### src/rtl/scoreboard_pkg.sv
// scoreboard_pkg: shared button FSM states and timing defaults for the 1 kHz scoreboard front end
package scoreboard_pkg;

    typedef enum logic [2:0] {
        IDLE,
        PRESS_DB,
        PRESSED,
        HELD,
        RELEASE_DB
    } btn_state_t;

    localparam int DEBOUNCE_MS   = 20;
    localparam int LONG_PRESS_MS = 1000;

endpackage

### src/rtl/sync_ff.sv
// sync_ff: multi-flop synchroniser for one asynchronous input with a chosen reset level
module sync_ff #(
    parameter int   STAGES  = 2,
    parameter logic RST_VAL = 1'b0
) (
    input  logic clk,
    input  logic rst_n,
    input  logic d,
    output logic q
);

    logic [STAGES-1:0] chain;

    always_ff @(posedge clk or negedge rst_n) begin
        if (!rst_n)
            chain <= {STAGES{RST_VAL}};
        else
            chain <= {chain[STAGES-2:0], d};
    end

    assign q = chain[STAGES-1];

endmodule

### src/rtl/button_conditioner.sv
// button_conditioner: synchronise, debounce and classify one pushbutton into level and single-cycle press/long/release events
module button_conditioner
    import scoreboard_pkg::*;
#(
    parameter int SYNC_STAGES     = 2,
    parameter int DEBOUNCE_CYCLES = DEBOUNCE_MS,
    parameter int LONG_CYCLES     = LONG_PRESS_MS,
    parameter bit ACTIVE_HIGH     = 1'b1
) (
    input  logic clk,
    input  logic rst_n,
    input  logic btn_i,
    output logic btn_level_o,
    output logic press_pulse_o,
    output logic long_pulse_o,
    output logic release_pulse_o
);

    localparam int DW = $clog2(DEBOUNCE_CYCLES + 1);
    localparam int HW = $clog2(LONG_CYCLES + 1);
    localparam logic [DW-1:0] DEB_MAX  = DW'(DEBOUNCE_CYCLES);
    localparam logic [HW-1:0] HOLD_MAX = HW'(LONG_CYCLES);

    if (SYNC_STAGES < 2) begin : g_bad_sync
        $error("button_conditioner: SYNC_STAGES must be at least 2");
    end
    if (DEBOUNCE_CYCLES < 1) begin : g_bad_deb
        $error("button_conditioner: DEBOUNCE_CYCLES must be at least 1");
    end
    if (LONG_CYCLES < 1) begin : g_bad_long
        $error("button_conditioner: LONG_CYCLES must be at least 1");
    end

    btn_state_t    state;
    logic          btn_raw;
    logic          btn_s;
    logic          long_done;
    logic [DW-1:0] deb_cnt;
    logic [DW-1:0] deb_inc;
    logic [HW-1:0] hold_cnt;
    logic [HW-1:0] hold_inc;

    // Synchroniser resets to the idle pad level so polarity inversion yields "not pressed"
    sync_ff #(
        .STAGES (SYNC_STAGES),
        .RST_VAL(~ACTIVE_HIGH)
    ) u_sync (
        .clk  (clk),
        .rst_n(rst_n),
        .d    (btn_i),
        .q    (btn_raw)
    );

    assign btn_s    = ACTIVE_HIGH ? btn_raw : ~btn_raw;
    assign deb_inc  = (deb_cnt == DEB_MAX) ? deb_cnt : deb_cnt + DW'(1);
    assign hold_inc = (hold_cnt == HOLD_MAX) ? hold_cnt : hold_cnt + HW'(1);

    always_ff @(posedge clk or negedge rst_n) begin
        if (!rst_n) begin
            state           <= IDLE;
            deb_cnt         <= '0;
            hold_cnt        <= '0;
            long_done       <= 1'b0;
            btn_level_o     <= 1'b0;
            press_pulse_o   <= 1'b0;
            long_pulse_o    <= 1'b0;
            release_pulse_o <= 1'b0;
        end else begin
            press_pulse_o   <= 1'b0;
            long_pulse_o    <= 1'b0;
            release_pulse_o <= 1'b0;
            case (state)
                IDLE: begin
                    if (btn_s) begin
                        state   <= PRESS_DB;
                        deb_cnt <= DW'(1);
                    end
                end
                PRESS_DB: begin
                    if (!btn_s) begin
                        state   <= IDLE;
                        deb_cnt <= '0;
                    end else if (deb_cnt == DEB_MAX) begin
                        state         <= PRESSED;
                        press_pulse_o <= 1'b1;
                        btn_level_o   <= 1'b1;
                        hold_cnt      <= '0;
                        long_done     <= 1'b0;
                    end else begin
                        deb_cnt <= deb_inc;
                    end
                end
                PRESSED: begin
                    hold_cnt <= hold_inc;
                    if (!btn_s) begin
                        state   <= RELEASE_DB;
                        deb_cnt <= DW'(1);
                    end else if (hold_inc == HOLD_MAX) begin
                        state        <= HELD;
                        long_pulse_o <= 1'b1;
                        long_done    <= 1'b1;
                    end
                end
                HELD: begin
                    hold_cnt <= hold_inc;
                    if (!btn_s) begin
                        state   <= RELEASE_DB;
                        deb_cnt <= DW'(1);
                    end
                end
                RELEASE_DB: begin
                    // Hold timing keeps running so a release bounce cannot postpone the long press
                    hold_cnt <= hold_inc;
                    if (btn_s) begin
                        state <= long_done ? HELD : PRESSED;
                    end else if (deb_cnt == DEB_MAX) begin
                        state           <= IDLE;
                        release_pulse_o <= 1'b1;
                        btn_level_o     <= 1'b0;
                        deb_cnt         <= '0;
                        hold_cnt        <= '0;
                    end else begin
                        deb_cnt <= deb_inc;
                    end
                end
                default: state <= IDLE;
            endcase
        end
    end

endmodule
### config.mk
export PLATFORM = ihp-sg13g2
export DESIGN_NAME = button_conditioner
export DESIGN_NICKNAME = d
export VERILOG_FILES = /design/src/rtl/scoreboard_pkg.sv /design/src/rtl/sync_ff.sv /design/src/rtl/button_conditioner.sv
export SDC_FILE = /design/constraint.sdc
export NUM_CORES = 1
export LEC_CHECK = 0
export BUFFER_PORTS_ARGS = -buffer_cell sg13g2_buf_2
export CAP_MARGIN = 30
export CORE_MARGIN = 35
export CORE_UTILIZATION = 54
export DETAILED_ROUTE_END_ITERATION = 12
export PLACE_DENSITY = 0.76
export SLEW_MARGIN = 20
export SYNTH_ARGS = -nofsm -noshare
export SYNTH_HDL_FRONTEND = slang
export SYNTH_HIERARCHICAL = 1
export SYNTH_SLANG_ARGS = --single-unit
### constraint.sdc
create_clock -name clk -period 1.3 [get_ports clk]
set_clock_uncertainty 0.2 [all_clocks]
set_input_delay 0.13 -clock clk [delete_from_list [all_inputs] [get_ports clk]]
set_output_delay 0.13 -clock clk [all_outputs]
set_load 0.01 [all_outputs]
---- Yosys cells after proc, flatten, opt, wreduce, memory -nomap -nowiden ----
Cells that the tools add are included.
operators by class
  eq/ne operators ......................... 20
  reductions and logical operators ........ 11
  add/sub/neg operators ................... 2
  mux-type cells .......................... 40
operators by type and width
  cell                                                              count
  10-bit two-way mux                                                5
  5-bit two-way mux                                                 6
  10-bit one-hot mux with 3 select lines                            1
  3-bit two-way mux                                                 8
  10-bit == test (second input constant)                            2
  5-bit one-hot mux with 4 select lines                             1
  5-bit AND reduction                                               4
  1-bit two-way mux                                                 16
  3-bit one-hot mux with 5 select lines                             1
  2-bit != test (second input constant)                             6
  10-bit by 1-bit adder with 10-bit output (second input constant)  1
  3-bit != test (second input constant)                             3
  3-bit by 2-bit == test with 1-bit output (second input constant)  2
  2-bit by 1-bit != test with 1-bit output (second input constant)  3
  5-bit by 1-bit adder with 5-bit output (second input constant)    1
  5-bit == test (second input constant)                             1
  1-bit one-hot mux with 2 select lines                             2
  2-bit nonzero test                                                2
  4-bit nonzero test                                                1
  3-bit by 1-bit == test with 1-bit output (second input constant)  1
  3-bit == test (second input constant)                             1
  3-bit logical NOT                                                 1
  3-bit by 2-bit != test with 1-bit output (second input constant)  1
  3-bit AND reduction                                               1
  other kinds (2)                                                   2
word-level totals
  logic and storage cells ................. 82
  register bits after elaboration ......... 25
  output and inout port bits .............. 4
  bits of input ports ..................... 3

---- Longest topological paths before layout ----
Gate-level depths: netlist of run 1.
  depth in word-level cells ............... 6
  mapped depth ............................ 7
  depth with buffers taken out ............ 5

---- Modules after synthesis ----
Netlist of run 1, hierarchy kept.
by module, submodules not included
  module              area each (um^2)  seq. area each (um^2)  cells each  times used
  button_conditioner  2,541.8           1,126.7                169         1
  sync_ff             98.0              98.0                   2           1

---- Least setup slack after synthesis of run 1 ----
OpenSTA, ideal clock, no wires.
  kind .................................... register to register
  from .................................... register hold_cnt[0]
  to ...................................... register hold_cnt[9]
  setup slack ............................. 20 ps
  period minus slack after synthesis ...... 1,280 ps
  arrival ................................. 961 ps
  cell stages (with the launch flop) ...... 7
  data required time ...................... 981 ps
  buffers on the path ..................... 1
  cells stage by stage .................... dfrbpq_1 buf_8 and4_1 and3_2 nand4_1 a21o_1 a21o_1
between the ends
  cells in the longest elaborated chain, start to end .. 5
  elaborated cells between the ends (all ways) .. 6
  those cells by class .................... 1 x add/sub; 1 x eq/ne; 4 x mux
RTL lines
  element                                                                            RTL line                   text
  from (decl)                                                                        button_conditioner.sv:40   logic [HW-1:0] hold_cnt;
  from (signal assigned)                                                             button_conditioner.sv:94   hold_cnt <= hold_inc;
  from (signal assigned)                                                             button_conditioner.sv:105  hold_cnt <= hold_inc;
  from (signal assigned)                                                             button_conditioner.sv:113  hold_cnt <= hold_inc;
  10-bit by 1-bit adder with 10-bit output / 10-bit == test (equally long branches)  button_conditioner.sv:56   assign hold_inc = (hold_cnt == HOLD_MAX) ? hold_cnt : hold_cnt + HW'(1);
  10-bit two-way mux *                                                               button_conditioner.sv:56
  10-bit two-way mux                                                                 button_conditioner.sv:116  end else if (deb_cnt == DEB_MAX) begin
  10-bit two-way mux                                                                 button_conditioner.sv:114  if (btn_s) begin
  10-bit one-hot mux with 3 select lines *                                           button_conditioner.sv:72   case (state)
Every way passes the cells marked *; elsewhere a longest branch is shown, timed or not.
A chain may end at the register's enable or synchronous reset.

---- Final worst setup path of run 1 ----
  from .................................... register hold_cnt[3]
  to ...................................... register hold_cnt[8]
Same word-level chain as after synthesis.

==> summary.md, run 1 <==
| Metric | Value |
|---|---|
| Status | finished clean |
| WP buf/inv | 0 |
| Total Wirelength | around 4.7 mm |
| Final hold violations | 0 |
| Worst reg2reg setup slack | 0.02 ns |
| Layout Cells excl Fill | ~210 |
| Grt ovf | 0 |
| Top FF cell, synth | dfrbpq_1 |
| Peak VDD IR | approximately 0.0043 V |
| First-pass detailed-route iteration total | 4 |
| Remaining design rule violation count | 0 |
| GR Util Metal3 | 5.43% |
| #FFs+latches synth | 25 |
| Row cnt | 17 |
| Slew HR | between 90% and 100% |
| Worst EP required | 1.18 ns |
| Syn Area/Cell | between 15 and 20 sq um |
| Sw power | about 0.22 mW |
| CP endpoint kind | register |
| Num ports | 7 |
| Reg2Reg Depth | 5 |
| CP arrival | 1.16 ns |
| Htree depth | 2 |
| Reg2Reg Capture Point | hold_cnt[8] |
| Largest cells by area after synthesis | dfrbpq_1 46%, o21ai_1 7.6%, a21o_1 7.2%, nand2_1 4.1%, a21oi_1 4.1% |
| Comb power frac | roughly 4.7% |
| Tapcell count | 0 |
| TritonCTS Buffers | 5 |
| Total Routing Usage GR | 3.18% |
| Crit-path max FO | 4 |
| Final setup vio count | 0 |
| Hold endpoint | u_sync/chain[1] |
| Max-fanout violation count | 0 |
| Clk pwr share | around 23% |
| First-pass GRT wire length | between 7 and 8 mm |
| P&R area growth vs syn | 15.4% |
| Number of global-route vias before repair | ~1,300 |
| Hold path depth | 0 |
| Clock transition at the registers of the reported paths | around 0.050 ns |
| Ratio of cells with drive above 1 in the final layout | 16.4% |
| Cells after Synth | 171 |
| Nets | 216 |
| Die width | approximately 140 microns |
| Top post-synthesis cells by count | 25 x dfrbpq_1, 22 x o21ai_1, 15 x a21o_1, 15 x nand2_1 |
| Top Usage Layer GRT | Metal2 |
| Most frequent cell after synthesis | dfrbpq_1 |
| GR Util Metal2 | 7.41% |
| Die footprint | just under 20,000 sq um |
| Final Max Slew Viols | 0 |
| Clk buf depth | 2 |
| Largest stage delay, worst path | ~0.2 ns |
| Most used cell, CP | a21o_1 |
| Post-synthesis sequential area ratio | approximately 46% |
| Max Cap Violations | 0 |
| Routed via count | 1,366 |
| Clock tree sinks | 25 |
| Netlist cell types | 30 |
| Initial antenna violation count | 0 |
| Fmax | 0.780 GHz |
| Antenna cells | 0 |
| Critical path class | register to register |
| Reg2Reg Launch Point | hold_cnt[3] |
| Yosys top cell area share | about 46% |
| Yosys Warn Count | 4 |
| Fin crit share | a little over nine tenths |
| Critical path, cell by cell | and4_1 -> and3_2 -> nand3_1 -> a21o_1 -> a21o_1 |
| Min-delay worst type | register to register |
| Unrepaired setup endpoints after global routing | true |
| Yosys top cell by area | dfrbpq_1 |
| Flop pwr share | between 70% and 80% |
| Startpoint of the worst hold path | u_sync/chain[0] |
| Setup TNS Final | 0 ns |
| Leak | between 100 and 150 nW |
| TritonCTS clock tree | built |
| Drt via density | 6.38 |
| Final core occ | between 60% and 70% |
| DR WL/cell | about 22 microns |
| Final min period | about 1.3 ns |
| Net count after synthesis | ~170 |
| Antenna-violating nets left | 0 |
| Worst-Margin Slew | around 0.23 ns |
| Int Pwr | 1.22 mW |
| DP Cell Count | approximately 200 |
| Starting Density | 59.0% |
| Synth Cell Area | 2640 sq um |
| Cell family with most CP delay | simple AND/OR/NAND/NOR gates |
| PortBufs | 6 |
| Grt Metal4 use | 0.0678% |
| Crit-path slowest cell | and4_1 |
| Pwr Density | roughly 470 nW/um^2 |
| HPWL Detailed | approximately 3.5 mm |
| DIE HEIGHT | around 140 microns |
| First DRT Iteration DRCs | 68 |
| Core Footprint | around 4500 sq um |
| Gpl congestion | 0.467 |
| Root Buffer | buf_4 |
| Crit start category | register |
| Largest net degree at the start of global routing | 9 |
| Clock latency on the worst-skew pair | ~0.2 ns |
| Net Sw Frac | around 15% |
layout by cell type (no fill, tap or decap):
| cell | Yosys | final |
|---|---|---|
| nand3_1 | 2 | 2 |
| inv_1 | 7 | 10 |
| and3_1 | 2 | 2 |
| a21oi_1 | 12 | 10 |
| nand2b_1 | 8 | 7 |
| nor2b_1 | 4 | 4 |
| buf_4 | 1 | 5 |
| nand2b_2 | 1 | 2 |
| a21oi_2 | 1 | 3 |
| or4_1 | 1 | 1 |
| nor2_2 | 0 | 1 |
| buf_1 | 1 | 26 |
| o21ai_1 | 22 | 22 |
| nor3_1 | 7 | 7 |
| nand4_1 | 3 | 3 |
| a22oi_1 | 5 | 5 |
| nand2_2 | 0 | 2 |
| and3_2 | 1 | 1 |
| and4_1 | 1 | 1 |
| dlygate4sd3_1 | 0 | 2 |
| or3_1 | 2 | 2 |
| xnor2_1 | 1 | 1 |
| nor2_1 | 12 | 11 |
| and2_1 | 6 | 6 |
| nor4_2 | 0 | 3 |
| dfrbpq_2 | 0 | 3 |
| buf_2 | 3 | 14 |
| nor4_1 | 4 | 1 |
| nand3b_1 | 1 | 1 |
| a21o_1 | 15 | 15 |
| dfrbpq_1 | 25 | 22 |
| or2_1 | 5 | 5 |
| nor3_2 | 1 | 1 |
| nand2_1 | 15 | 13 |
cells by family after synthesis:
logic type / share of synthesized area [%]
DFF: 46.4
buffers and inverters: 5.09
and+or+nand+nor: 26.5
xor gates and xnor gates: 0.550
AOI/OAI and AO/OA: 21.5
layer usage:
| metal | share of wire (%) | wire length, microns |
|---|---|---|
| Metal5 | 0 | 0 |
| Metal4 | 4.5 | 214 |
| Metal3 | 44 | 2080 |
| Metal2 | 51 | 2420 |
sequential cells by signal, summed over array words and instances, names as in the netlist:
name / count
hold_cnt: 10
deb_cnt: 5
state: 3
u_sync/chain: 2
btn_level_o: 1
long_done: 1
long_pulse_o: 1
press_pulse_o: 1
release_pulse_o: 1
final cells by class:
class	count	area (sq um)
fill	229	1430
multi-input combinational	132	1340
sequential	25	1230
timing repair buffer	42	348
clock buffer	5	72.6
inverter	7	38.1
clock inverter	3	16.3
worst register-to-register path, stage by stage, from the launching register on:
cell,delay (ns)
dfrbpq_1,0.19
and4_1,0.20
and3_2,0.18
nand3_1,0.13
a21o_1,0.15
a21o_1,0.12
metrics by stage:
stage	hold slack (ns)	power, mW	area (sq um)	worst slack (ns)
CTS	0.000445	1.45	2950	-0.000224
global placement	-0.0138	1.12	2800	0.0528
floorplan	-0.0378	1.10	2640	0.0204
finish	0.000283	1.45	3050	0.0185
detailed placement	-0.0118	1.12	2800	-0.00948
global route	0.00454	1.48	3050	-0.0669
worst max path at each step:
stage | from | to | cells past startpoint | slack [ns]
detailed placement | state[0] | hold_cnt[6] | 6 | -0.009
floorplan | hold_cnt[0] | hold_cnt[9] | 6 | 0.02
CTS | deb_cnt[3] | deb_cnt[4] | 5 | -0.0002
global route | hold_cnt[3] | state[0] | 6 | -0.07
finish | hold_cnt[3] | hold_cnt[8] | 5 | 0.02
global placement | deb_cnt[3] | hold_cnt[5] | 6 | 0.05
power by group through the flow:
stage               Sequential (mW)  Combinational (mW)  Clock (mW)
global route                   1.05              0.0734       0.353
floorplan                      1.06              0.0353           0
CTS                            1.05              0.0643       0.332
detailed placement             1.07              0.0588           0
global placement               1.07              0.0564           0
finish                         1.05              0.0676       0.325
repair_timing:
action,in CTS,in global routing
resized for setup,4,11
hold endpoints to repair,4,0
hold buffers,2,0
setup endpoints to repair,5,19
setup buffers,1,6
pin swaps,3,9
No activity file was read; power rests on OpenSTA's default activity.
==> run 2, diff against run 1 <==
- clock period: 1.3 -> 1.1 ns (I/O delays scaled with it)
==> summary.md, run 2 (synthesis results as in run 1) <==
| Metric | Value |
|---|---|
| Status | finished with violations |
| Failing checks | setup timing |
| Total Routing Usage GR | under 10% |
| Startpoint of the worst hold path | u_sync/chain[0] |
| Critical path, cell by cell | and4_1 -> and3_2 -> nand3_1 -> a21o_1 -> a21o_1 |
| Final hold violations | 0 |
| Worst setup path startpoint | hold_cnt[0] |
| Die width | 140 microns |
| Cell family with most CP delay | simple AND/OR/NAND/NOR gates |
| Unrepaired setup endpoints after global routing | true |
| Net Sw Frac | between 10% and 20% |
| Worst hold slack | 0.00540 ns |
| Worst EP required | 0.98 ns |
| Int Pwr | ~1.5 mW |
| Clk pwr share | between 20% and 30% |
| Gpl congestion | about 0.47 |
| Ratio of cells with drive above 1 in the final layout | roughly a quarter |
| Final setup margin | -0.181 ns |
| Routed via count | ~1,500 |
| CP endpoint kind | register |
| Flip-flop count of the largest register after layout | 10 |
| Layout Cells excl Fill | approximately 250 |
| HPWL Detailed | ~3.7 mm |
| Largest stage delay, worst path | about 0.20 ns |
| Grt ovf | 0 |
| Clock tree sinks | 25 |
| First-pass GRT wire length | between 8 and 9 mm |
| WP buf/inv | 0 |
| Finished layout cell area | approximately 3500 sq um |
| Largest net degree at the start of global routing | 9 |
| Sw power | ~0.26 mW |
| Post-placement worst setup slack | -0.160 ns |
| Num ports | 7 |
| Fmax | 0.781 GHz |
| Most common cell after layout, fill and taps aside | buf_1 |
| Flop pwr share | a little over 70% |
| Max-fanout violation count | 0 |
| TritonCTS clock tree | built |
| Crit start category | register |
| Starting Density | 59.0% |
| Commonest cells after routing, fill and taps aside | 57 x buf_1, 22 x o21ai_1, 19 x dfrbpq_1, 17 x buf_2, 14 x a21o_1 |
| First DRT Iteration DRCs | ~100 |
| Clock transition at the registers of the reported paths | 0.05 ns |
| Clock latency on the worst-skew pair | around 0.20 ns |
| TritonCTS Buffers | 5 |
| Top reg by flops | hold_cnt |
| Tapcell count | 0 |
| Reg2Reg Launch Point | hold_cnt[0] |
| Antenna-violating nets left | 0 |
| Clk buf depth | 2 |
| Drt via density | just under 6 |
| Min-delay worst type | register to register |
| Final min period | between 1 and 1.5 ns |
| Cell area after placement | ~3100 sq um |
| Htree depth | 2 |
| Root Buffer | buf_4 |
| Max Cap Violations | 0 |
| DR WL/cell | just under 20 microns |
| P&R area growth vs syn | 33.5% |
| Most used cell, CP | a21o_1 |
| Nets | roughly 260 |
| Total Wirelength | 5.00 mm |
| Die footprint | a little under 20,000 sq um |
| DP Cell Count | between 200 and 250 |
| PortBufs | 6 |
| Comb power frac | under 10% |
| Number of global-route vias before repair | approximately 1,400 |
| Pwr Density | just under 500 nW/um^2 |
| Antenna cells | 0 |
| Critical path class | register to register |
| First-pass detailed-route iteration total | 4 |
| CP arrival | about 1.2 ns |
| Peak VDD IR | between 0.01 and 0.015 V |
| Leak | approximately 84 nW |
| Worst-Margin Slew | ~0.22 ns |
| Final Max Slew Viols | 0 |
| Row cnt | 17 |
| Core Footprint | ~4500 sq um |
| Final setup vio count | 22 |
| Fin crit share | 116% |
| Biggest regs | hold_cnt: 10 flops, deb_cnt: 5 flops, state: 3 flops |
| Crit-path max FO | 3 |
| Remaining design rule violation count | 0 |
| Crit-path slowest cell | dfrbpq_2 |
| Initial antenna violation count | 0 |
| Slew HR | about 91% |
| DIE HEIGHT | between 100 and 150 microns |
run 2: worst paths after layout:
path	end	slack (ns)	depth (start not counted)
hold reg to reg	u_sync/chain[1]	0.005	0
setup reg to reg	hold_cnt[8]	-0.18	5
setup / recovery	hold_cnt[8]	-0.18	5
min in group asynchronous	hold_cnt[8]	0.26	2
max in group asynchronous	deb_cnt[3]	0.16	3
hold / removal	u_sync/chain[1]	0.005	0
run 2: power groups by stage:
| stage | sequential [mW] | combinational, mW | clock, mW |
|---|---|---|---|
| floorplan | 1.26 | 0.0450 | 0 |
| global placement | 1.26 | 0.0794 | 0 |
| detailed placement | 1.26 | 0.0814 | 0 |
| CTS | 1.24 | 0.0925 | 0.389 |
| global route | 1.25 | 0.109 | 0.417 |
| finish | 1.25 | 0.0991 | 0.380 |
run 2: repair_timing:
action,CTS,global route
gates resized for setup,26,20
setup endpoints to repair,21,23
hold endpoints to repair,2,0
hold buffers,2,0
pin swaps,20,20
setup buffers,5,10
run 2: final cells by class:
cell class                      count  area [sq um]
Clock buffer                        5          72.6
Clock inverter                      3          16.3
Fill cell                         177           949
Inverter                            7          38.1
Multi-Input combinational cell    132          1440
Sequential cell                    25          1240
Timing Repair Buffer               81           719
run 2: layer usage:
layer   global-route usage [%]  up-vias  wire, microns
Metal1                       -      787              -
Metal2                    8.02      654           2590
Metal3                    5.93       36           2220
Metal5                       0        -              0
Metal4                   0.226        0            199
run 2: through the flow:
stage | setup TNS, ns | total power [mW] | util [%]
after floorplan | -1.19 | 1.30 | -
after global placement | -1.64 | 1.34 | 68.6
after detailed placement | -2.25 | 1.34 | 68.6
after CTS | -1.88 | 1.72 | 75.4
after global routing | -3.32 | 1.77 | 78.8
final | -2.13 | 1.73 | 78.8
